File: config.mk
export PLATFORM = ihp-sg13g2
export DESIGN_NAME = key_entry_seq
export DESIGN_NICKNAME = d
export VERILOG_FILES = /design/src/rtl/key_entry_seq.sv
export SDC_FILE = /design/constraint.sdc
export NUM_CORES = 1
export LEC_CHECK = 0
export BUFFER_PORTS_ARGS = -buffer_cell sg13g2_buf_2
export CAP_MARGIN = 25
export CORE_MARGIN = 20
export CORE_UTILIZATION = 56
export DETAILED_ROUTE_END_ITERATION = 10
export GPL_TIMING_DRIVEN = 0
export PLACE_DENSITY = 0.81
export RECOVER_POWER = 50
export REMOVE_ABC_BUFFERS = 1
export SYNTH_ARGS = -nofsm -noshare
export SYNTH_HDL_FRONTEND = slang
export SYNTH_SLANG_ARGS = --single-unit
File: constraint.sdc
create_clock -name clock -period 1.7 [get_ports clock]
set_input_delay 0.34 -clock clock [delete_from_list [all_inputs] [get_ports clock]]
set_output_delay 0.34 -clock clock [all_outputs]
set_load 0.005 [all_outputs]
File: src/rtl/key_entry_seq.sv
// Keypad digit entry buffer with display refresh sequencer.
// Collects up to NDIG BCD digits from a keypad, supports backspace and clear,
// and after every buffer-affecting key (and after reset) streams all digit
// positions to a display, rightmost first, one per cycle.

module key_entry_seq #(
  parameter int NDIG = 8
) (
  input  logic                  clock,
  input  logic                  reset,
  input  logic                  key_valid,
  input  logic [3:0]            key_code,
  output logic                  key_ready,
  output logic                  wr_valid,
  output logic [3:0]            wr_pos,
  output logic [3:0]            wr_dig,
  output logic [3:0]            count,
  output logic [4*NDIG-1:0]     value,
  output logic                  overflow
);

  localparam logic [0:0] IDLE    = 1'b0;
  localparam logic [0:0] REFRESH = 1'b1;

  localparam logic [3:0] LAST_POS   = 4'(NDIG - 1);
  localparam logic [3:0] FULL_COUNT = 4'(NDIG);

  localparam logic [3:0] CODE_MAX_DIGIT = 4'd9;
  localparam logic [3:0] CODE_BACKSPACE = 4'd10;
  localparam logic [3:0] CODE_CLEAR     = 4'd11;

  logic [0:0]          state_q, state_d;
  logic [4*NDIG-1:0]   value_q, value_d;
  logic [3:0]          count_q, count_d;
  logic                overflow_q, overflow_d;
  logic                wr_valid_q, wr_valid_d;
  logic [3:0]          wr_pos_q, wr_pos_d;
  logic [3:0]          wr_dig_q, wr_dig_d;
  logic                key_ready_q, key_ready_d;

  logic                accept;
  logic                start_refresh;
  logic [2:0]          next_pos;

  // Next-state logic: key handling in IDLE, position stepping in REFRESH.
  // A REFRESH entered with wr_valid low is the post-reset refresh that has
  // not yet emitted its first write.
  always_comb begin
    state_d       = state_q;
    value_d       = value_q;
    count_d       = count_q;
    overflow_d    = 1'b0;
    wr_valid_d    = 1'b0;
    wr_pos_d      = 4'd0;
    wr_dig_d      = 4'd0;
    start_refresh = 1'b0;
    next_pos      = wr_pos_q[2:0] + 3'd1;
    accept        = key_valid && key_ready_q;

    case (state_q)
      IDLE: begin
        if (accept) begin
          if (key_code <= CODE_MAX_DIGIT) begin
            if (count_q != FULL_COUNT) begin
              value_d = {value_q[4*NDIG-5:0], key_code};
              count_d = count_q + 4'd1;
            end else begin
              overflow_d = 1'b1;
            end
            start_refresh = 1'b1;
          end else if (key_code == CODE_BACKSPACE) begin
            if (count_q != 4'd0) begin
              value_d = {4'h0, value_q[4*NDIG-1:4]};
              count_d = count_q - 4'd1;
            end
            start_refresh = 1'b1;
          end else if (key_code == CODE_CLEAR) begin
            value_d       = '0;
            count_d       = 4'd0;
            start_refresh = 1'b1;
          end
        end
      end

      REFRESH: begin
        if (!wr_valid_q) begin
          start_refresh = 1'b1;
        end else if (wr_pos_q == LAST_POS) begin
          state_d = IDLE;
        end else begin
          wr_valid_d = 1'b1;
          wr_pos_d   = {1'b0, next_pos};
          wr_dig_d   = value_q[{next_pos, 2'b00} +: 4];
        end
      end

      default: begin
        state_d = IDLE;
      end
    endcase

    if (start_refresh) begin
      state_d    = REFRESH;
      wr_valid_d = 1'b1;
      wr_pos_d   = 4'd0;
      wr_dig_d   = value_d[3:0];
    end

    key_ready_d = (state_d == IDLE);
  end

  // Register all state and outputs; reset parks the sequencer at the start
  // of a refresh with no write pending.
  always_ff @(posedge clock) begin
    if (reset) begin
      state_q     <= REFRESH;
      value_q     <= '0;
      count_q     <= 4'd0;
      overflow_q  <= 1'b0;
      wr_valid_q  <= 1'b0;
      wr_pos_q    <= 4'd0;
      wr_dig_q    <= 4'd0;
      key_ready_q <= 1'b0;
    end else begin
      state_q     <= state_d;
      value_q     <= value_d;
      count_q     <= count_d;
      overflow_q  <= overflow_d;
      wr_valid_q  <= wr_valid_d;
      wr_pos_q    <= wr_pos_d;
      wr_dig_q    <= wr_dig_d;
      key_ready_q <= key_ready_d;
    end
  end

  assign key_ready = key_ready_q;
  assign wr_valid  = wr_valid_q;
  assign wr_pos    = wr_pos_q;
  assign wr_dig    = wr_dig_q;
  assign count     = count_q;
  assign value     = value_q;
  assign overflow  = overflow_q;

endmodule

==> results of run 1 <==
state kept, by name, summed over array words and instances, names as in the netlist:
register	count
count	4
wr_pos	3
key_ready	1
wr_valid	1
wr_dig	4
value	32
overflow	1
state_q	1
worst max-delay path by stage:
stage / from / end / slack, ps / cells past startpoint
final: count[3]$_SDFFE_PP0P_ / wr_dig[1]$_SDFF_PP0_ / 90 / 8
after detailed placement: key_code[3] / count[2]$_SDFFE_PP0P_ / -240 / 10
after floorplan: key_code[1] / count[1]$_SDFFE_PP0P_ / -330 / 5
after global placement: key_code[3] / count[1]$_SDFFE_PP0P_ / -1160 / 6
after CTS: key_code[3] / count[2]$_SDFFE_PP0P_ / 20 / 10
after global routing: state_q$_SDFF_PP1_ / count[1]$_SDFFE_PP0P_ / 4 / 7
cell families after synthesis:
group	after synthesis	synth area share
AO/OA/AOI/OAI	86	0.180
AND/OR/NAND/NOR	86	0.169
flip-flops	47	0.470
buffers and inverters	38	0.0827
multiplexers	15	0.0886
XOR/XNOR	2	0.00593
other	2	0.00297
worst max-delay path: cells and delay by family, from the launching register on:
| kind | cells | cell delay, ps |
|---|---|---|
| buf+inv | 3 | 510 |
| flops | 1 | 200 |
| simple gates | 3 | 490 |
| compound gates | 2 | 260 |
routing by layer:
| layer | up-vias | routed length, um | global-route usage |
|---|---|---|---|
| Metal4 | 2 | 664 | 0.00189 |
| Metal5 | - | 10 | 0 |
| Metal2 | 1154 | 5600 | 0.229 |
| Metal3 | 104 | 4600 | 0.121 |
| Metal1 | 1275 | - | - |
through the flow:
stage	cells	setup TNS (ps)
3_5_place_dp	387	-4900
4_1_cts	398	0
5_1_grt	400	0
2_1_floorplan	298	-5150
3_3_place_gp	350	-36680
6_report	400	0
power by group through the flow:
| stage | Sequential (uW) | Clock (uW) | Combinational [uW] |
|---|---|---|---|
| global route | 1490 | 478 | 120 |
| floorplan | 1520 | 0 | 61.0 |
| CTS | 1490 | 447 | 106 |
| detailed placement | 1510 | 0 | 106 |
| finish | 1490 | 435 | 111 |
| global placement | 1520 | 0 | 87.4 |
placed cells by master, fill, tap and decap left out, types with 4 or more instances in the layout:
| cell type | instances |
|---|---|
| a22oi_1 | 32 |
| a21o_1 | 6 |
| buf_2 | 11 |
| nand3_1 | 30 |
| nand4_1 | 4 |
| nand2b_1 | 4 |
| tiehi | 47 |
| dfrbpq_1 | 47 |
| o21ai_1 | 35 |
| nor2_1 | 13 |
| mux2_1 | 6 |
| nand2_1 | 8 |
| nor2b_1 | 6 |
| mux4_1 | 8 |
| a21oi_1 | 9 |
| buf_4 | 9 |
| buf_1 | 81 |
| a221oi_1 | 4 |
| inv_1 | 15 |
repair_timing:
action                     CTS  global route
pin swaps                    1             2
resized for setup            0             3
setup endpoints to repair   12            24
setup buffers                1             2
area by class of cell:
| type | instances | area (um^2) |
|---|---|---|
| clock buffers | 9 | 131 |
| clock inverters | 1 | 5.44 |
| fillers | 438 | 2720 |
| inverters | 14 | 76.2 |
| multi-input cells | 189 | 2170 |
| flip-flops and latches | 47 | 2300 |
| tie cells | 48 | 348 |
| repair buffers | 92 | 688 |
==> impl_metrics.csv, run 1 <==
group,metric,value,unit
run_status,status,"finished, final reports clean",
floorplan,row_count,24,
worst_setup_path,r2r_cells,8,
sta,max-slew-margin-rel,0.828,
power,p_sw,306,uW
yosys,synth_commonest_cells,"47 x dfrbpq_1, 35 x o21ai_1, 32 x a22oi_1",
power,fin_total_pwr,2040,uW
power,sw_frac_of_total,0.150,
sta,drv_fanout,0,
cells_and_area,syn2layout_area_growth,16.9,%
worst_setup_path,crit_type,"reg -> reg",
cts,clk_latency,230,ps
sta,worst_pin_slew,430,ps
global_routing,grt.total_usage,0.0842,
worst_setup_path,path_cells,"buf_1 > nor4_2 > nand4_1 > nand3_1 > buf_1 > buf_1 > a22oi_1 > o21ai_1",
yosys,ys.flop_type,"dfrbpq_1",
worst_setup_path,slowest_stage,"buf_1",
cts,worst_setup_hold_path_clk_slew,50,ps
global_routing,antenna_found_initial,0,
routing,drc,0,
worst_setup_path,startpoint_type,"flip-flop",
global_routing,grt_pass1_vias,2445,
sta,period_minus_slack,1610,ps
floorplan,ioPinCount,54,
routing,dr_total_vias,2535,
power,intPower,1730,uW
placement,hpwl,8.40,mm
worst_setup_path,required,1790,ps
yosys,synth_area_per_cell,17.7,um^2
yosys,synthDistinctLibCells,38,
worst_setup_path,r2r_start,"count[3]$_SDFFE_PP0P_",
routing,drt_iter0_drc,197,
cts,cts_tree,"built",
min_path,hp-class,"reg -> reg",
floorplan,die_area,0.0178,mm^2
cts,tritoncts.num_buffers,9,
min_path,min_path_cells,1,
yosys,ys_seq_area_frac,0.470,
worst_setup_path,slowest_delay,220,ps
worst_setup_path,endpoint_kind,"flip-flop",
sta,setup_slack,88.9,ps
floorplan,start_util,0.579,
flow_run,cap_viol_max_count,0,
sta,finalHoldViolations,0,
sta,slew_violations,0,
floorplan,taps,0,
min_path,hold_start,"count[3]$_SDFFE_PP0P_",
global_routing,grt_overflow_total,0,
cts,root_buffer,"buf_4",
power,power_leakage,0.192,uW
routing,drtPass1Iterations,4,
sta,grt_setup_unrepaired,"no",
sta,finalCritPeriodShare,0.948,
placement,placedInstanceArea,0.00564,mm^2
floorplan,design.core.area,0.00845,mm^2
worst_setup_path,cp_max_fo,8,
global_routing,grt_pass1_wl,16.6,mm
sta,max_freq,0.621,GHz
power,ir_worst_vdd,3.75,mV
sta,clock_skew,4.71,ps
routing,ant_nets,0,
power,combPwrFrac,0.055,
yosys,synthCells,276,
placement,dpl_worst_slack,-237,ps
floorplan,die_height,133,um
routing,routed_via_density,6.34,
placement,gp_congestion,0.518,
floorplan,die_w,133,um
power,p_per_area,356,mW/mm^2
yosys,yosys.cell_count.top_type,"dfrbpq_1",
yosys,yosys-top-cells-area,"dfrbpq_1 47%, a22oi_1 7.1%, o21ai_1 6.5%, mux4_1 6.2%, nand3_1 5.6%",
worst_setup_path,arrival,1710,ps
sta,whs,321,ps
yosys,synth_area,0.00490,mm^2
yosys,ys_ff_latch,47,
yosys,yosysWarnings,1,
power,pwr-share-seq,0.732,
cts,cts_buffer_depth,2,
yosys,synth_top_cell_area_share,0.470,
worst_setup_path,cp_common_cell,"buf_1",
power,power_frac_clock,0.213,
cells_and_area,finalNetCount,408,
routing,wl_per_cell,27.2,um
cts,cts_sinks,47,
cells_and_area,design_area,0.00572,mm^2
cells_and_area,finish.utilization,0.678,
worst_setup_path,rrSetupSlack,90,ps
routing,drt-total-wl,10.9,mm
sta,setup_violations,0,
cts,h-tree-depth,3,
min_path,min_to,"overflow$_SDFF_PP0_",
worst_setup_path,rr_endpoint,"wr_dig[1]$_SDFF_PP0_",
cells_and_area,antenna_cells,0,
cts,cts_hold_buf,0,
global_routing,grt_max_degree,9,
placement,port_buffers,52,
cells_and_area,drive_above_1_share,0.0675,
yosys,yosys.area.top_type,"dfrbpq_1",
(Power assumes the default switching activity.)
==> run 2: changes to the inputs <==
REMOVE_ABC_BUFFERS = unset   (was 1)
==> impl_metrics.csv, run 2 (synthesis results as in run 1) <==
group,metric,value,unit
cells_and_area,drive_above_1_share,0.0911,
sta,max_freq,0.629,GHz
power,power_leakage,0.184,uW
cts,cts_tree,"built",
routing,dr_total_vias,2667,
placement,gp_congestion,0.519,
sta,drv_fanout,0,
cells_and_area,finalNetCount,414,
floorplan,die_w,133,um
routing,routed_via_density,6.57,
routing,drtPass1Iterations,4,
cts,worst_setup_hold_path_clk_slew,50,ps
sta,clock_skew,12.6,ps
cells_and_area,final_common_cell,"buf_1",
sta,worst_pin_slew,430,ps
power,ir_worst_vdd,2.13,mV
routing,ant_nets,0,
floorplan,row_count,24,
cells_and_area,multi_input_area,0.00217,mm^2
cts,root_buffer,"buf_4",
global_routing,grt_max_degree,9,
run_status,status,"finished, final reports clean",
floorplan,start_util,0.579,
floorplan,die_area,0.0178,mm^2
global_routing,antenna_found_initial,0,
routing,drt_iter0_drc,258,
routing,wl_per_cell,29.2,um
sta,period_minus_slack,1590,ps
global_routing,grt_pass1_vias,2585,
cells_and_area,antenna_cells,0,
placement,hpwl,9.12,mm
worst_setup_path,arrival,1690,ps
worst_setup_path,startpoint_type,"input pin",
sta,finalHoldViolations,0,
cells_and_area,stdcell_count,406,
global_routing,grt_overflow_total,0,
worst_setup_path,required,1800,ps
cts,clk_latency,240,ps
floorplan,ioPinCount,54,
floorplan,design.core.area,0.00845,mm^2
sta,setup_violations,0,
worst_setup_path,endpoint_kind,"flip-flop",
sta,slew_violations,0,
cts,cts_sinks,47,
global_routing,grt.total_usage,0.0916,
placement,port_buffers,51,
cells_and_area,nFillCells,423,
sta,setup-tns-final,0,ps
sta,max-slew-margin-rel,0.828,
worst_setup_path,crit_type,"in -> reg",
cells_and_area,syn2layout_area_growth,20.9,%
sta,finalCritPeriodShare,0.934,
floorplan,die_height,133,um
flow_run,cap_viol_max_count,0,
cts,tritoncts.num_buffers,9,
routing,drc,0,
cells_and_area,largest_reg_flops,32,
floorplan,taps,0,
sta,grt_setup_unrepaired,"no",
power,p_per_area,347,mW/mm^2
worst_setup_path,cp_max_fo,8,
cts,cts_buffer_depth,2,
cells_and_area,seqCellArea,0.00230,mm^2
routing,drt-total-wl,11.8,mm
global_routing,grt_pass1_wl,17.7,mm
placement,dp_cells,394,
min_path,hp-class,"reg -> reg",
cts,h-tree-depth,3,
cells_and_area,layout_common_cells,"77 x buf_1, 47 x dfrbpq_1, 47 x tiehi, 35 x o21ai_1, 32 x a22oi_1",
[run 2: worst paths after layout]
check	slack [ps]	cells after the start	endpoint	start
worst max-delay path	110	11	count[1]$_SDFFE_PP0P_	key_code[3]
worst min-delay path	330	2	value[14]$_SDFFE_PP0P_	value[14]$_SDFFE_PP0P_
worst max register to register	120	10	wr_dig[0]$_SDFF_PP0_	count[3]$_SDFFE_PP0P_
worst min register to register	330	2	value[14]$_SDFFE_PP0P_	value[14]$_SDFFE_PP0P_
[run 2: timing repair]
item | in CTS | in global routing
hold buffers | 0 | 0
pin swaps | 1 | 2
resized for setup | 0 | 5
setup endpoints to repair | 26 | 25
setup buffers | 1 | 1
[run 2: power by group]
| group | total, uW | internal, uW | switching, uW |
|---|---|---|---|
| logic | 113 | 46.0 | 67.4 |
| registers | 1490 | 1490 | 3.68 |
| clock network | 450 | 197 | 253 |
[run 2: routing by layer]
metal | track usage | routed length (um) | part of all wire | vias up
Metal4 | 0.00701 | 987 | 0.083 | 4
Metal5 | 0.00122 | 23 | 0.0019 | -
Metal3 | 0.133 | 5120 | 0.43 | 166
Metal2 | 0.240 | 5710 | 0.48 | 1207
Metal1 | - | - | - | 1290
[run 2: worst max-delay path, stage by stage]
cell	delay (ps)
buf_2	60
buf_4	80
buf_1	140
nand3b_1	110
buf_2	130
nor2_1	130
buf_2	140
buf_1	200
nor2_1	70
or4_2	230
a21oi_1	70
[run 2: per-stage QoR]
step / cell area, um^2 / setup WS [ps] / hold slack (ps) / util / total power [uW]
floorplan: 5230 / 402 / 305 / - / 1590
finish: 5920 / 111 / 334 / 0.701 / 2060
global placement: 5690 / 89.0 / 318 / 0.674 / 1610
detailed placement: 5840 / -117 / 322 / 0.692 / 1620
CTS: 5990 / 2.35 / 335 / 0.709 / 2060
global route: 5920 / 7.42 / 357 / 0.701 / 2100
[run 2: final cells by class]
| class | count | area share |
|---|---|---|
| tie | 48 | 0.0588 |
| inverter | 14 | 0.0129 |
| sequential | 47 | 0.389 |
| clock inverter | 1 | 0.000919 |
| clock buffer | 9 | 0.0221 |
| multi-input combinational | 189 | 0.367 |
| buffer | 24 | 0.0555 |
| timing repair buffer | 74 | 0.0938 |
==> run 3: changes to the inputs <==
CORE_UTILIZATION = 55   (was 56)
PLACE_DENSITY = 0.8   (was 0.81)
==> impl_metrics.csv, run 3 (synthesis results as in run 1) <==
group,metric,value,unit
power,ir_worst_vdd,3.28,mV
min_path,min_to,"value[25]$_SDFFE_PP0P_",
routing,ant_nets,0,
cells_and_area,finalNetCount,414,
worst_setup_path,cp-startpoint,"key_code[3]",
placement,dp_cells,394,
power,power_leakage,0.186,uW
cts,clk_latency,230,ps
cells_and_area,antenna_cells,0,
floorplan,start_util,0.574,
cells_and_area,finish.utilization,0.695,
worst_setup_path,rrSetupSlack,120,ps
cells_and_area,final_common_cell,"buf_1",
cts,worst_setup_hold_path_clk_slew,40,ps
sta,worst_pin_slew,438,ps
floorplan,die_area,0.0180,mm^2
sta,setup_violations,0,
worst_setup_path,cp_max_fo,8,
global_routing,grt.total_usage,0.0908,
cells_and_area,drive_above_1_share,0.0985,
sta,drv_fanout,0,
placement,hpwl,9.12,mm
global_routing,grt_pass1_wl,18.0,mm
cts,tritoncts.num_buffers,9,
cells_and_area,nFillCells,444,
routing,wl_metal2,6.02,mm
worst_setup_path,rr_endpoint,"value[10]$_SDFFE_PP0P_",
worst_setup_path,cp_top_family,"buffers and inverters",
routing,wl_metal4,824,um
global_routing,antenna_found_initial,0,
placement,gp_congestion,0.511,
cts,cts_sinks,47,
run_status,status,"finished, final reports clean",
routing,drt_iter0_drc,183,
worst_setup_path,endpoint_kind,"flip-flop",
worst_setup_path,r2r_start,"count[3]$_SDFFE_PP0P_",
sta,clock_skew,8.54,ps
min_path,hold_start,"value[25]$_SDFFE_PP0P_",
routing,dr_total_vias,2612,
cells_and_area,layout_common_cells,"75 x buf_1, 47 x dfrbpq_1, 47 x tiehi, 35 x o21ai_1, 32 x a22oi_1",
cts,cts_tree,"built",
worst_setup_path,startpoint_type,"input pin",
global_routing,grt_max_degree,9,
routing,drtPass1Iterations,4,
sta,finalHoldViolations,0,
sta,slew_violations,0,
worst_setup_path,arrival,1690,ps
cells_and_area,syn2layout_area_growth,21.1,%
placement,port_buffers,51,
min_path,min_path_cells,2,
worst_setup_path,path_cells,"buf_2 > buf_4 > buf_2 > nand3b_1 > buf_2 > nor2_1 > buf_2 > buf_2 > buf_1 > buf_2 > a22oi_1 > o21ai_1",
cts,cts_hold_buf,0,
routing,drt-total-wl,11.7,mm
worst_setup_path,crit_buf_inv,8,
worst_setup_path,required,1800,ps
sta,finalCritPeriodShare,0.937,
cells_and_area,stdcell_count,406,
floorplan,row_count,24,
worst_setup_path,slowest_stage,"buf_2",
routing,routed_via_density,6.43,
cts,root_buffer,"buf_4",
routing,wl_metal3,4.87,mm
floorplan,die_height,134,um
floorplan,ioPinCount,54,
global_routing,grt_pass1_vias,2551,
global_routing,grt_overflow_total,0,
worst_setup_path,crit_type,"in -> reg",
power,p_per_area,344,mW/mm^2
routing,drc,0,
sta,max-slew-margin-rel,0.825,
sta,setup-tns-final,0,ps
routing,wl_per_cell,28.9,um
sta,setup_slack,107,ps
sta,max_freq,0.628,GHz
floorplan,die_w,134,um
worst_setup_path,r2r_cells,10,
cts,h-tree-depth,3,
flow_run,cap_viol_max_count,0,
cts,cts_buffer_depth,2,
worst_setup_path,slowest_delay,150,ps
worst_setup_path,cp_common_cell,"buf_2",
cells_and_area,largest_reg_flops,32,
sta,period_minus_slack,1590,ps
placement,dpl_worst_slack,-244,ps
floorplan,design.core.area,0.00853,mm^2
floorplan,taps,0,
min_path,hp-class,"reg -> reg",
sta,grt_setup_unrepaired,"no",
run 3: changes by cell type in the layout (fill, tap and decap cells not counted):
cell | previous run | this run
a21oi_1 | 9 | 8
a21oi_2 | 0 | 1
buf_1 | 77 | 75
buf_2 | 12 | 14
run 3: worst max path at each step:
stage,depth (start not counted),slack (ps),to
after global routing,12,3,value[24]$_SDFFE_PP0P_
after global placement,7,110,value[27]$_SDFFE_PP0P_
final,12,110,value[24]$_SDFFE_PP0P_
after detailed placement,12,-240,value[24]$_SDFFE_PP0P_
after CTS,9,20,value[27]$_SDFFE_PP0P_
after floorplan,8,400,value[23]$_SDFFE_PP0P_
run 3: through the flow:
| step | hold WS, ps | cell area (um^2) | power, uW |
|---|---|---|---|
| 2_1_floorplan | 305 | 5230 | 1590 |
| 6_report | 343 | 5930 | 2040 |
| 5_1_grt | 355 | 5930 | 2100 |
| 3_5_place_dp | 327 | 5840 | 1620 |
| 4_1_cts | 339 | 5990 | 2050 |
| 3_3_place_gp | 317 | 5690 | 1610 |
run 3: report_power, final:
part	total (uW)	switching, uW	internal, uW
Clock	436	239	196
Sequential	1490	3.72	1490
Combinational	113	66.9	46.5
Total	2040	310	1730
run 3: worst register-to-register path: stages, from the launching register on:
cell	delay, ps
dfrbpq_1	180
buf_4	70
buf_1	150
nor4_2	170
nand4_1	210
nand3_1	110
buf_8	110
buf_8	80
buf_1	180
nand3_1	130
o21ai_1	50
run 3: area by class of cell:
cell class	count	area, um^2	share of cell area
Clock buffer	9	131	0.0220
Clock inverter	1	5.44	0.000918
Multi-Input combinational cell	189	2180	0.368
Timing Repair Buffer	74	559	0.0942
Tie cell	48	348	0.0588
Sequential cell	47	2300	0.388
Inverter	14	76.2	0.0129
Buffer	24	328	0.0554
run 3: timing repair:
item | in CTS | in global routing
setup buffers | 1 | 1
endpoints found under the setup margin | 25 | 19
pin swaps | 2 | 2
gates resized for setup | 2 | 6
run 3: metal layers:
layer,track usage,share of wire
Metal5,0,0.00043
Metal4,0.00319,0.070
Metal3,0.135,0.42
Metal2,0.239,0.51
